[config.mk]
export PLATFORM = ihp-sg13g2
export DESIGN_NAME = priority_enc_n_reg_v
export DESIGN_NICKNAME = d
export VERILOG_FILES = /design/src/rtl/prio_enc_pkg.sv /design/src/rtl/prio_enc_core_v.sv /design/src/rtl/priority_enc_n_reg_v.sv
export SDC_FILE = /design/constraint.sdc
export NUM_CORES = 1
export LEC_CHECK = 0
export ABC_AREA = 1
export BUFFER_PORTS_ARGS = -buffer_cell sg13g2_buf_4
export CORE_AREA = 35 35 98 101
export DETAILED_ROUTE_END_ITERATION = 8
export DIE_AREA = 0 0 133 136
export GPL_ROUTABILITY_DRIVEN = 0
export GPL_TIMING_DRIVEN = 0
export PLACE_DENSITY = 0.41
export SLEW_MARGIN = 20
export SYNTH_ARGS = -nofsm -noshare
export SYNTH_HDL_FRONTEND = slang
export SYNTH_SLANG_ARGS = --single-unit
[constraint.sdc]
create_clock -name i_clk -period 1.18 [get_ports i_clk]
set_clock_uncertainty 0.1 [all_clocks]
set_input_delay 0.236 -clock i_clk [delete_from_list [all_inputs] [get_ports i_clk]]
set_output_delay 0.236 -clock i_clk [all_outputs]
set_load 0.05 [all_outputs]
[src/rtl/prio_enc_pkg.sv]
// Shared definitions for the registered priority encoder: default width,
// code-width derivation and the population-count helper.
package prio_enc_pkg;

    localparam int N_DEFAULT = 8;
    localparam int POP_MAX   = 64;

    function automatic int clog2(input int value);
        int result;
        result = 0;
        for (int i = 0; i < 31; i++) begin
            if ((32'sd1 <<< i) < value) begin
                result = i + 1;
            end else begin
                result = result;
            end
        end
        return result;
    endfunction

    // Request vectors narrower than POP_MAX are zero-extended by the caller.
    function automatic int popcount(input logic [POP_MAX-1:0] vec);
        int count;
        count = 0;
        for (int i = 0; i < POP_MAX; i++) begin
            count = count + int'(vec[i]);
        end
        return count;
    endfunction

endpackage

[src/rtl/prio_enc_core_v.sv]
// Combinational highest-set-index search; idx is 0 when no bit is set.
module prio_enc_core_v
    import prio_enc_pkg::*;
#(
    parameter int N = N_DEFAULT,
    parameter int W = clog2(N)
) (
    input  logic [N-1:0] vec,
    output logic [W-1:0] idx,
    output logic         found
);

    // Later (higher) set bits override earlier ones.
    always_comb begin
        idx   = '0;
        found = |vec;
        for (int k = 0; k < N; k++) begin
            idx = vec[k] ? W'(k) : idx;
        end
    end

endmodule

[src/rtl/priority_enc_n_reg_v.sv]
// Registered N-way priority encoder with valid/ready output slot.
// Define PRIORITY_ENC_ROTATE_EN for rotating priority; default is fixed (highest index wins).
module priority_enc_n_reg_v
    import prio_enc_pkg::*;
#(
    parameter int N = N_DEFAULT,
    parameter int W = clog2(N)
) (
    input  logic         i_clk,
    input  logic         i_rst,
    input  logic [N-1:0] i_req,
    input  logic         i_en,
    input  logic         i_ready,
    output logic [W-1:0] o_code,
    output logic         o_valid,
    output logic         o_multi
);

    logic [W-1:0] code_r;
    logic         valid_r;
    logic         multi_r;

    logic         slot_free_s;
    logic         accept_s;
    logic         load_valid_s;
    logic         multi_s;
    logic [N-1:0] core_vec_s;
    logic [W-1:0] core_idx_s;
    logic         core_found_s;
    logic [W-1:0] sel_s;

    assign slot_free_s  = ~valid_r | i_ready;
    assign accept_s     = valid_r & i_ready;
    assign load_valid_s = i_en & core_found_s;
    assign multi_s      = (popcount(POP_MAX'(i_req)) > 1);

    prio_enc_core_v #(
        .N (N),
        .W (W)
    ) u_core (
        .vec   (core_vec_s),
        .idx   (core_idx_s),
        .found (core_found_s)
    );

`ifdef PRIORITY_ENC_ROTATE_EN
    localparam logic [W-1:0] PTR_RESET = W'(N - 1);

    logic [W-1:0] ptr_r;
    logic [W-1:0] ptr_eff_s;

    function automatic logic [W-1:0] wrap_idx(input int value);
        return W'(value % N);
    endfunction

    // A sample taken on an accept edge already sees the just-accepted code as lowest priority.
    always_comb begin
        ptr_eff_s = ptr_r;
        if (accept_s) begin
            ptr_eff_s = (code_r == '0) ? PTR_RESET : code_r - W'(1);
        end else begin
            ptr_eff_s = ptr_r;
        end
    end

    // Rotated bit j maps to request (ptr+1+j) mod N, so the pointer lands on the top bit.
    always_comb begin
        core_vec_s = '0;
        for (int j = 0; j < N; j++) begin
            core_vec_s[j] = i_req[wrap_idx(int'(ptr_eff_s) + 1 + j)];
        end
        sel_s = wrap_idx(int'(ptr_eff_s) + 1 + int'(core_idx_s));
    end

    // Rotate pointer moves only when a result is accepted.
    always_ff @(posedge i_clk or posedge i_rst) begin
        if (i_rst) begin
            ptr_r <= PTR_RESET;
        end else if (accept_s) begin
            ptr_r <= ptr_eff_s;
        end else begin
            ptr_r <= ptr_r;
        end
    end
`else
    assign core_vec_s = i_req;
    assign sel_s      = core_idx_s;
`endif

    // Output slot: load when free, hold under backpressure.
    always_ff @(posedge i_clk or posedge i_rst) begin
        if (i_rst) begin
            valid_r <= 1'b0;
            code_r  <= '0;
            multi_r <= 1'b0;
        end else if (slot_free_s) begin
            valid_r <= load_valid_s;
            if (load_valid_s) begin
                code_r  <= sel_s;
                multi_r <= multi_s;
            end else begin
                code_r  <= '0;
                multi_r <= 1'b0;
            end
        end else begin
            valid_r <= valid_r;
            code_r  <= code_r;
            multi_r <= multi_r;
        end
    end

    assign o_code  = code_r;
    assign o_valid = valid_r;
    assign o_multi = multi_r;

endmodule

---- After elaboration in Yosys (flattened, before gate mapping) ----
Index checks and enable logic that the tools add are counted.
cells by class
  $add $sub $neg .......................... 7
  multiply operators ...................... 0
  divide/modulo/power cells ............... 0
  magnitude comparators ................... 1
  eq/ne operators ......................... 0
  shifts and indexed selects .............. 0
  multiplexer cells ....................... 9
  bitwise gates (word level) .............. 3
  reduce and logical (&&, ||, !) cells .... 1
operators by type and width
  kind                number
  $mux 3              7
  $add 7x1->8         1
  $gt 8x1->1 const B  1
  $reduce_or 8->1     1
  $add 6x1->7         1
  $add 5x1->6         1
  $add 4x1->5         1
  $add 3x1->4         1
  $add 2x1->3         1
  $add 1x1->2         1
  $mux 1              2
  $and 1x1->1         1
  $not 1->1           1
  $or 1x1->1          1
storage, ports and cells
  flip-flop bits (word level) ............. 5
  bits in latches ......................... 0
  memory bits (writable) .................. 0
  bits in read-only memories .............. 0
  bits of input ports ..................... 12
  output and inout bits ................... 5
  logic and storage cells ................. 24
  memories ................................ 0

---- Depth between registers and ports, before layout ----
Gate-level depths: netlist (run 1).
  depth after elaboration ................. 9
  mapped depth ............................ 12
  gate-level depth less buffers ........... 12

---- Hierarchy ----
From an unflattened synthesis (run 1), not the netlist that was laid out.
second synthesis, totals
  cells, all modules ...................... 66
  area total of the unflattened synthesis .. 751.2 µm²
modules (own cells, without submodules)
  module                times used  cells an instance  area each (µm²)  seq. area each (µm²)
  priority_enc_n_reg_v  1           47                 582.4            244.9
  prio_enc_core_v       1           19                 168.7            0.0

---- Worst setup path before layout (run 1) ----
OpenSTA, ideal clock, no wires.
  path type ............................... input to register
  start ................................... input i_req[1]
  end ..................................... register multi_r, in the netlist o_multi
  library setup time ...................... 0.120 ns
  arrival time ............................ 0.780 ns
  data required time ...................... 0.960 ns
  path slack .............................. 0.180 ns
  stages on the path ...................... 10
  buffers on the path ..................... 0
  cell sequence ........................... inv_4 -> nand2_2 -> nand3_1 -> nand3_1 -> nor2b_1 -> o21ai_1 -> nor2_1 -> nand2_1 -> nand2_1 -> nand2_1
on the way
  cells in the longest elaborated chain, start to end .. 9
  elaborated cells on any way between the ends .. 11
  classes of those cells .................. add/sub (7); order compare (1); mux (1); bitwise (1); reduce/logical (1)
RTL lines
  what                  RTL line                     source
  start, declared       priority_enc_n_reg_v.sv:11   input logic [N-1:0] i_req,
  $add 1x1->2           prio_enc_pkg.sv:26           count = count + int'(vec[i]);
  $add 2x1->3           prio_enc_pkg.sv:26
  $add 3x1->4           prio_enc_pkg.sv:26
  $add 4x1->5           prio_enc_pkg.sv:26
  $add 5x1->6           prio_enc_pkg.sv:26
  $add 6x1->7           prio_enc_pkg.sv:26
  $add 7x1->8           prio_enc_pkg.sv:26
  $gt 8x1->1            priority_enc_n_reg_v.sv:35   assign multi_s = (popcount(POP_MAX'(i_req)) > 1);
  $mux 1 (*)            priority_enc_n_reg_v.sv:98   if (load_valid_s) begin
  end signal, assigned  priority_enc_n_reg_v.sv:100  multi_r <= multi_s;
  end signal, assigned  priority_enc_n_reg_v.sv:108  multi_r <= multi_r;
  end, declared         priority_enc_n_reg_v.sv:21   logic multi_r;
Every way passes the cells marked *; elsewhere a longest branch is shown, timed or not.
A chain may end at the register's enable or synchronous reset.

---- Final worst setup path (run 1) ----
Ends and elaborated chain as after synthesis.

==> metrics.csv, run 1 <==
metric;value;unit
Critical Path RT;1.11;ns
DRT Pass-1 Iters;3;
Worst Path Max Fanout;4;
Max VDD drop;0.00401;V
initial antenna violation count;0;
Worst-path clk slew;0.03;ns
DR vias;392;
final WL;1730;um
Syn-to-layout area delta;37.1;%
boundary pin count;17;
root buffer cell;buf_2;
Hold EP;o_multi;
H-tree levels;1;
worst min path class;reg2reg;
starting density of the core;18.8;%
CP Data Arrival Time;0.94;ns
pins over their fanout limit;0;
Final period util;86.0;%
Startpoint Class;input pin;
Final Non-Filler Cells;80;
setup slack after layout;0.165;ns
vias in the first global route;429;
Post-CTS Setup Bufs;0;
Worst path max stage delay;0.11;ns
R2R Setup Slk;0.36;ns
worst reg2reg path endpoint;o_code[0];
mapped cell area;715;um2
RSZ-0062 raised after global routing;false;
worst slew pin tran;0.137;ns
post-CTS resize count;0;
proportion of layout cells with a drive suffix above 1;36.3;%
crit-path cells;buf_4 > inv_4 > nand2_2 > nand3_1 > nand2_1 > nand2_2 > nand2_2 > nand3_1 > nand2_1 > nand2_1 > nand2_1 > nand2_1 > nand2_1;
core area;3800;um2
FMAX;985;MHz
Tapcells;0;
HPWL Detailed;1580;um
largest net degree at the start of global routing;6;
min cycle time layout;1.01;ns
leakage;180;nW
DP Cell Count;76;
placed cell area;947;um2
Slew Limit Headroom;94.5;%
WL/cell;21.6;um
Max Cap Viol;0;
Setup Viol. Count Final;0;
Max Slew Vio Count;0;
HP Start;o_multi;
Cells after Synth;60;
DIE WIDTH;133;um
n_diodes;0;
status;finished clean;
hold buffer count at CTS;0;
Port Buffers;16;
reg-to-reg startpoint;o_valid;
die area;18100;um2
Hold Vio Cnt, Final;0;
Clock Path Buffers;2;
clock sinks;5;
nets@finish;93;
global route overflow;0;
CP dominant cell by count;nand2_1;
first-pass GRT wire length;2520;um
sequential share of the synthesized area;34.3;%
CP Launch Point;i_req[1];
pre-CTS setup slack;0.00944;ns
DR DRC count;0;
CTS tree;built;
worst hold path depth;2;
Synthesized Nets;72;
die height;136;um
final instance area;980;um2
setup tns final;0;ns
syn avg cell area;11.9;um2
Power per Cell Area;497;nW/um2
total CTS buffers;3;
CP endpoint kind;flop;
drt via density;4.90;
Yosys cell types;17;
Yosys Warn Count;1;
Iter 0 DRT Violations;5;
crit path kind;in2reg;
path depth of the worst reg2reg path;6;
FP Rows;16;
clock latency on the worst-skew pair;0.14;ns
post-route ant nets;0;
critical path's slowest cell;nand3_1;
Synth Register Bits;5;
GRT Resource Usage Total;1.36;%
## cells by family after synthesis
kind of cell    count (synthesis)  synth area share, %
buf+inv                        12                 12.2
compound gates                 10                 13.2
xor+xnor                        1                 2.03
flops                           5                 34.3
simple gates                   32                 38.3
## area by class of cell
| class | count | area (um2) |
|---|---|---|
| flip-flops and latches | 5 | 245 |
| multi-input cells | 43 | 383 |
| clock inverters | 1 | 5.44 |
| repair buffers | 16 | 232 |
| clock buffers | 3 | 27.2 |
| inverters | 12 | 87.1 |
| fillers | 281 | 2820 |
## cells in the mapped netlist
| cell | n | area, um2 |
|---|---|---|
| o21ai_1 | 6 | 54.4 |
| nor3_1 | 1 | 9.07 |
| nand4_1 | 1 | 10.9 |
| nand3_1 | 4 | 36.3 |
| nor2b_2 | 1 | 12.7 |
| a21o_1 | 1 | 12.7 |
| inv_8 | 1 | 18.1 |
| nor2b_1 | 3 | 27.2 |
| xnor2_1 | 1 | 14.5 |
| inv_1 | 8 | 43.5 |
| dfrbpq_1 | 5 | 245 |
| nand2_1 | 12 | 87.1 |
| inv_4 | 1 | 10.9 |
| a21oi_1 | 3 | 27.2 |
| inv_2 | 2 | 14.5 |
| nand2_2 | 5 | 54.4 |
| nor2_1 | 5 | 36.3 |
## sequential cells by signal (all words and copies together), names as in the netlist
name and count:
o_code 3, o_multi 1, o_valid 1
## layout by cell type (no fill, tap or decap)
master and n:
a21o_1 1, a21oi_1 3, buf_2 3, buf_4 16, dfrbpq_1 5, inv_1 9
inv_2 2, inv_4 1, inv_8 1, nand2_1 12, nand2_2 5, nand3_1 4
nand4_1 1, nor2_1 5, nor2b_1 3, nor2b_2 1, nor3_1 1, o21ai_1 6
xnor2_1 1
## through the flow
stage	hold slack (ns)	power (mW)	utilization, %
floorplan	0.270	0.337	-
finish	0.196	0.487	25.8
CTS	0.203	0.494	25.8
global placement	0.193	0.399	24.9
detailed placement	0.191	0.399	24.9
global route	0.218	0.510	25.8
## how the worst max path moves through the flow
stage	cells past startpoint	end	slack [ns]
finish	13	o_multi	0.17
global route	13	o_multi	0.08
CTS	12	o_multi	0.16
detailed placement	12	o_multi	0.009
global placement	11	o_multi	0.005
floorplan	10	o_multi	0.18
## power by group
| group | internal [mW] | switching (mW) |
|---|---|---|
| Clock | 0.0523 | 0.0405 |
| Combinational | 0.0593 | 0.0798 |
| Sequential | 0.249 | 0.00602 |
| Total | 0.361 | 0.126 |
## critical path: cells and delay by family
| kind | cells | cell delay (ns) |
|---|---|---|
| and+or+nand+nor | 11 | 0.61 |
| buffers and inverters | 2 | 0.11 |
## routing by layer
layer   wire, um  share of wire, %  global-route usage [%]  vias to the layer above
Metal5         0                 0                       0                        -
Metal2       637                37                    2.28                      158
Metal1         -                 -                       -                      232
Metal4         2              0.12                       0                        0
Metal3      1090                63                    3.03                        2
(Power assumes the default switching activity.)
==> inputs of run 2 (changes only) <==
--- a/config.mk
+++ b/config.mk
@@ -11,7 +11,7 @@
 export DETAILED_ROUTE_END_ITERATION = 8
 export DIE_AREA = 0 0 133 136
 export GPL_ROUTABILITY_DRIVEN = 0
-export GPL_TIMING_DRIVEN = 0
+export GPL_TIMING_DRIVEN = 1
 export PLACE_DENSITY = 0.41
 export SLEW_MARGIN = 20
 export SYNTH_ARGS = -nofsm -noshare
==> run 2 against run 1 <==
Compared with the run above: maximum frequency grew 0.19%; flip-flop and latch count is the same; highest routed layer is now Metal3; cell area is the same.
==> metrics.csv, run 2 (synthesized netlist as in run 1, its figures left out) <==
metric;value;unit;change
combinational power share;28.5;%;about the same
final instance area;980;um2;unchanged
worst reg2reg path endpoint;o_code[0];;
Worst path max stage delay;0.11;ns;about the same
critical path's slowest cell;nand3_1;;
min cycle time layout;1.01;ns;-0.00194 ns
Tapcells;0;;unchanged
GRT Resource Usage Total;1.52;%;+0.16 points
crit-path cells;buf_4 > inv_4 > nand2_2 > nand3_1 > nand2_1 > nand2_2 > nand2_2 > nand3_1 > nand2_1 > nand2_1 > nand2_1 > nand2_1 > nand2_1;;
Worst-path clk slew;0.03;ns;about the same
Final period util;85.8;%;-0.16 points
proportion of layout cells with a drive suffix above 1;36.3;%;unchanged
Final Non-Filler Cells;80;;unchanged
Sw Share;26.5;%;+0.58 points
crit path kind;in2reg;;
hold buffer count at CTS;0;;unchanged
DIE WIDTH;133;um;unchanged
Reg area;245;um2;unchanged
post-CTS resize count;0;;unchanged
most common cell after layout, fill and taps aside;buf_4;;
global route overflow;0;;unchanged
nets@finish;93;;unchanged
core area;3800;um2;unchanged
Worst Path Max Fanout;4;;unchanged
final hold slack;0.201;ns;+0.00473 ns
Seq pwr share;51.9;%;-0.5 points
CP dominant cell by count;nand2_1;;
vias in the first global route;456;;+6.3%
status;finished clean;;
Hold EP;o_multi;;
setup slack after layout;0.167;ns;+0.00194 ns
Hold Vio Cnt, Final;0;;unchanged
CTS tree;built;;
Iter 0 DRT Violations;19;;+14
DR DRC count;0;;unchanged
Power per Cell Area;501;nW/um2;+0.77%
Max Cap Viol;0;;unchanged
RSZ-0062 raised after global routing;false;;
leakage;177;nW;-1.3%
WL/cell;22.9;um;+5.7%
root buffer cell;buf_2;;
Setup Viol. Count Final;0;;unchanged
most frequent cells in the layout;buf_4 (16), nand2_1 (12), inv_1 (9);;
Critical Path RT;1.11;ns;about the same
Top delay family on crit path;simple AND/OR/NAND/NOR gates;;
Pint;0.361;mW;about the same
FMAX;987;MHz;+0.19%
pins over their fanout limit;0;;unchanged
Clock Power Share;19.6;%;+0.5 points
placed cell area;947;um2;unchanged
HPWL Detailed;1620;um;+2.5%
Max VDD drop;0.00406;V;+1.3%
R2R Setup Slk;0.36;ns;about the same
worst slew pin tran;0.151;ns;+0.0138 ns
die area;18100;um2;unchanged
Startpoint Class;input pin;;
worst hold path depth;2;;unchanged
setup tns final;0;ns;unchanged
Psw;0.130;mW;+3.0%
CP endpoint kind;flop;;
Buf/Inv on CP;2;;unchanged
Clock Path Buffers;2;;unchanged
final WL;1830;um;+5.7%
largest net degree at the start of global routing;6;;unchanged
reg-to-reg startpoint;o_valid;;
DP Cell Count;76;;unchanged
Pwr Total;0.491;mW;+0.77%
final core utilization;25.8;%;unchanged
total CTS buffers;3;;unchanged
starting density of the core;18.8;%;unchanged
n_diodes;0;;unchanged
first-pass GRT wire length;2810;um;+11%
drt via density;5.01;;+2.3%
DRT Pass-1 Iters;2;;-1
Port Buffers;16;;unchanged
multi-input logic area;383;um2;unchanged
initial antenna violation count;0;;unchanged
post-route ant nets;0;;unchanged
die height;136;um;unchanged
boundary pin count;17;;unchanged
H-tree levels;1;;unchanged
Syn-to-layout area delta;37.1;%;unchanged
Slew Limit Headroom;94.0;%;-0.55 points
Max Slew Vio Count;0;;unchanged
DR vias;401;;+2.3%
clock sinks;5;;unchanged
CP Data Arrival Time;0.94;ns;about the same
worst min path class;reg2reg;;
HP Start;o_multi;;
path depth of the worst reg2reg path;6;;unchanged
Filler cells;291;;+3.6%
clock latency on the worst-skew pair;0.14;ns;about the same
Largest register FFs;3;;unchanged
pre-CTS setup slack;0.0226;ns;+0.0132 ns
FP Rows;16;;unchanged
Post-CTS Setup Bufs;0;;unchanged
==> run 2: tightest hold or removal path, cell delays in order (launching register included) <==
cell	delay (ns)
dfrbpq_1	0.18
nand2_1	0.04
nand2_1	0.04
==> run 2: worst max-delay path by stage <==
stage	startpoint	to	slack (ns)	cells past startpoint
2_1_floorplan	i_req[1]	o_multi	0.18	10
3_3_place_gp	i_req[1]	o_multi	0.03	13
3_5_place_dp	i_req[1]	o_multi	0.02	13
4_1_cts	i_req[1]	o_multi	0.17	13
5_1_grt	i_req[1]	o_multi	0.08	11
6_report	i_req[1]	o_multi	0.17	13
==> run 2: final cells by class <==
cell class / instances / area share, %
inverters: 12 / 8.89
clock inverters: 1 / 0.556
clock buffers: 3 / 2.78
flip-flops and latches: 5 / 25.0
repair buffers: 16 / 23.7
multi-input cells: 43 / 39.1
==> run 2: power groups by stage <==
stage	registers, mW	clock network, mW	logic (mW)
6_report	0.255	0.0960	0.140
5_1_grt	0.256	0.106	0.154
4_1_cts	0.255	0.0985	0.143
3_5_place_dp	0.257	0	0.143
3_3_place_gp	0.257	0	0.143
2_1_floorplan	0.287	0	0.0493
==> run 2: layer usage <==
metal	wire, um	vias to the layer above	global-route usage [%]
Metal1	-	230	-
Metal5	0	-	0
Metal4	0	0	0
Metal3	1130	0	3.19
Metal2	698	171	2.81
==> inputs of run 3 (changes only) <==
--- a/config.mk
+++ b/config.mk
@@ -5,14 +5,13 @@
 export SDC_FILE = /design/constraint.sdc
 export NUM_CORES = 1
 export LEC_CHECK = 0
-export ABC_AREA = 1
 export BUFFER_PORTS_ARGS = -buffer_cell sg13g2_buf_4
 export CORE_AREA = 35 35 98 101
 export DETAILED_ROUTE_END_ITERATION = 8
 export DIE_AREA = 0 0 133 136
 export GPL_ROUTABILITY_DRIVEN = 0
 export GPL_TIMING_DRIVEN = 1
-export PLACE_DENSITY = 0.41
+export PLACE_DENSITY = 0.39
 export SLEW_MARGIN = 20
 export SYNTH_ARGS = -nofsm -noshare
 export SYNTH_HDL_FRONTEND = slang
==> run 3 against run 2 <==
Compared with the run above: sequential power decreased by 2%; highest routed layer unchanged; wire length decreased by 5.9%; final cell count decreased by 14%; sequential share of layout area increased by 1.6 points; clock power decreased by 2.8%; cell area decreased by 5.9%; critical endpoint unchanged; total power decreased by 4.9%.
==> metrics.csv, run 3 <==
metric;value;unit;change
status;finished clean;;
Sw Share;24.3;%;-2.2 points
Worst path max stage delay;0.19;ns;+0.08 ns
Startpoint Class;input pin;;
Yosys top cell area share;37.3;%;+3.0 points
die height;136;um;unchanged
H-tree levels;1;;unchanged
final WL;1720;um;-5.9%
Pwr Total;0.467;mW;-4.9%
largest net degree at the start of global routing;7;;+1
FP Rows;16;;unchanged
DR DRC count;0;;unchanged
core area;3800;um2;unchanged
clock sinks;5;;unchanged
Worst Path Max Fanout;6;;+2
Largest register FFs;3;;unchanged
Pint;0.353;mW;-2.0%
Synthesized Nets;61;;-15%
crit-path cells;buf_4 > xnor2_1 > xnor2_1 > mux2_1 > a22oi_1 > o21ai_1;;
Worst-path clk slew;0.04;ns;about the same
first-pass GRT wire length;2530;um;-10%
Max VDD drop;0.000803;V;-80%
critical path's slowest cell;mux2_1;;
hold buffer count at CTS;0;;unchanged
Setup Viol. Count Final;0;;unchanged
commonest cells in the netlist;o21ai_1 (8), inv_1 (6), dfrbpq_1 (5), nand2_1 (5), xnor2_1 (4);;
DRT Pass-1 Iters;2;;unchanged
CP Data Arrival Time;0.89;ns;-0.05 ns
Yosys Warn Count;1;;unchanged
Post-synth top flop;dfrbpq_1;;
most instantiated library cell after synthesis;o21ai_1;;
Critical Path RT;1.10;ns;about the same
CP dominant cell by count;xnor2_1;;
GRT Resource Usage Total;1.34;%;-0.18 points
Hold EP;o_code[2];;
final hold slack;0.173;ns;-0.0279 ns
Slew Limit Headroom;92.3;%;-1.7 points
Psw;0.114;mW;-13%
worst min path class;in2reg;;
leakage;183;nW;+3.0%
Filler cells;282;;-3.1%
most frequent cells in the layout;buf_4 (16), o21ai_1 (8), inv_1 (7);;
Iter 0 DRT Violations;10;;-9
Synth Register Bits;5;;unchanged
Post-CTS Setup Bufs;0;;unchanged
clock latency on the worst-skew pair;0.14;ns;about the same
Final period util;81.7;%;-4.1 points
most common cell after layout, fill and taps aside;buf_4;;
Max Slew Vio Count;0;;unchanged
CTS tree;built;;
DIE WIDTH;133;um;unchanged
nets@finish;82;;-12%
RSZ-0062 raised after global routing;false;;
HP Start;i_en;;
initial antenna violation count;0;;unchanged
reg-to-reg startpoint;o_valid;;
Seq pwr share;53.7;%;+1.8 points
worst slew pin tran;0.194;ns;+0.0434 ns
Clock Path Buffers;2;;unchanged
boundary pin count;17;;unchanged
combinational power share;26.3;%;-2.2 points
Max Cap Viol;0;;unchanged
Cells after Synth;49;;-18%
post-CTS resize count;0;;unchanged
Yosys cell types;18;;+1
global route overflow;0;;unchanged
Tapcells;0;;unchanged
root buffer cell;buf_2;;
largest cells by area after synthesis;dfrbpq_1 (37%), o21ai_1 (11%), xnor2_1 (8.8%);;
area leader, netlist;dfrbpq_1;;
proportion of layout cells with a drive suffix above 1;29.0;%;-7.3 points
worst reg2reg path endpoint;o_code[1];;
Hold Vio Cnt, Final;0;;unchanged
mapped cell area;657;um2;-8.1%
Port Buffers;16;;unchanged
die area;18100;um2;unchanged
WL/cell;24.9;um;+9.2%
Syn-to-layout area delta;40.3;%;
setup tns final;0;ns;unchanged
worst hold path depth;3;;+1
CP endpoint kind;flop;;
FMAX;1040;MHz;+5.0%
crit path kind;in2reg;;
path depth of the worst reg2reg path;3;;-3
sequential share of the synthesized area;37.3;%;+3.0 points
Power per Cell Area;507;nW/um2;+1.1%
DR vias;376;;-6.2%
R2R Setup Slk;0.41;ns;+0.05 ns
drt via density;5.45;;+8.7%
Clock Power Share;20.0;%;+0.4 points
n_diodes;0;;unchanged
min cycle time layout;0.964;ns;-0.0487 ns
post-route ant nets;0;;unchanged
total CTS buffers;3;;unchanged
pins over their fanout limit;0;;unchanged
starting density of the core;17.3;%;-1.5 points
syn avg cell area;13.4;um2;+13%
vias in the first global route;404;;-11%
## run 3: cell count changes after synthesis, sizes merged
cell    previous run  this run
inv               12         6
or2                0         1
nor2               5         2
o21ai              6         8
xnor2              1         4
nor2b              4         1
nand2             17         5
nor4               0         1
nand3              4         3
a22oi              0         1
or4                0         1
nor3               1         2
nand2b             0         3
mux2               0         1
## run 3: metal layers
metal	part of all wire (%)	vias up	track usage [%]	wire length (um)
Metal1	-	212	-	-
Metal2	36	164	2.26	626
Metal3	64	0	2.99	1100
Metal4	0	0	0	0
Metal5	0	-	0	0
## run 3: worst max path at each step
stage	start	endpoint	cells past startpoint
2_1_floorplan	i_req[3]	o_multi	5
3_3_place_gp	i_req[3]	o_multi	6
3_5_place_dp	i_req[3]	o_multi	6
4_1_cts	i_req[3]	o_multi	6
5_1_grt	i_req[3]	o_multi	6
6_report	i_req[3]	o_multi	6
## run 3: logic make-up after synthesis
logic type,count (synthesis),share of synthesized area [%]
muxes,1,2.76
xor gates and xnor gates,4,8.84
AOI/OAI and AO/OA,13,18.8
buffers and inverters,6,4.97
and+or+nand+nor,20,27.3
DFF,5,37.3
## run 3: critical path, delay by kind of cell
family / cells / cell delay (ns)
AOI/OAI and AO/OA: 2 / 0.16
xor gates and xnor gates: 2 / 0.23
buffers and inverters: 1 / 0.08
muxes: 1 / 0.19
## run 3: power by group through the flow
stage,registers [mW],clock network (mW),logic (mW)
final,0.251,0.0933,0.123
after global routing,0.252,0.102,0.135
after CTS,0.251,0.0957,0.126
after detailed placement,0.253,0,0.126
after global placement,0.253,0,0.127
after floorplan,0.280,0,0.0392
## run 3: cell type report
class	instances	area (um2)	share of cell area, %
Clock buffer	3	27.2	2.95
Clock inverter	1	5.44	0.591
Timing Repair Buffer	16	232	25.2
Multi-Input combinational cell	38	379	41.1
Sequential cell	5	245	26.6
Inverter	6	32.7	3.54
## run 3: through the flow
step | worst slack [ns] | std cells | cell area (um2) | util, %
floorplan | 0.208 | 49 | 657 | -
global placement | 0.0895 | 65 | 889 | 23.4
detailed placement | 0.0657 | 65 | 889 | 23.4
CTS | 0.220 | 69 | 922 | 24.2
global route | 0.174 | 69 | 922 | 24.2
finish | 0.216 | 69 | 922 | 24.2
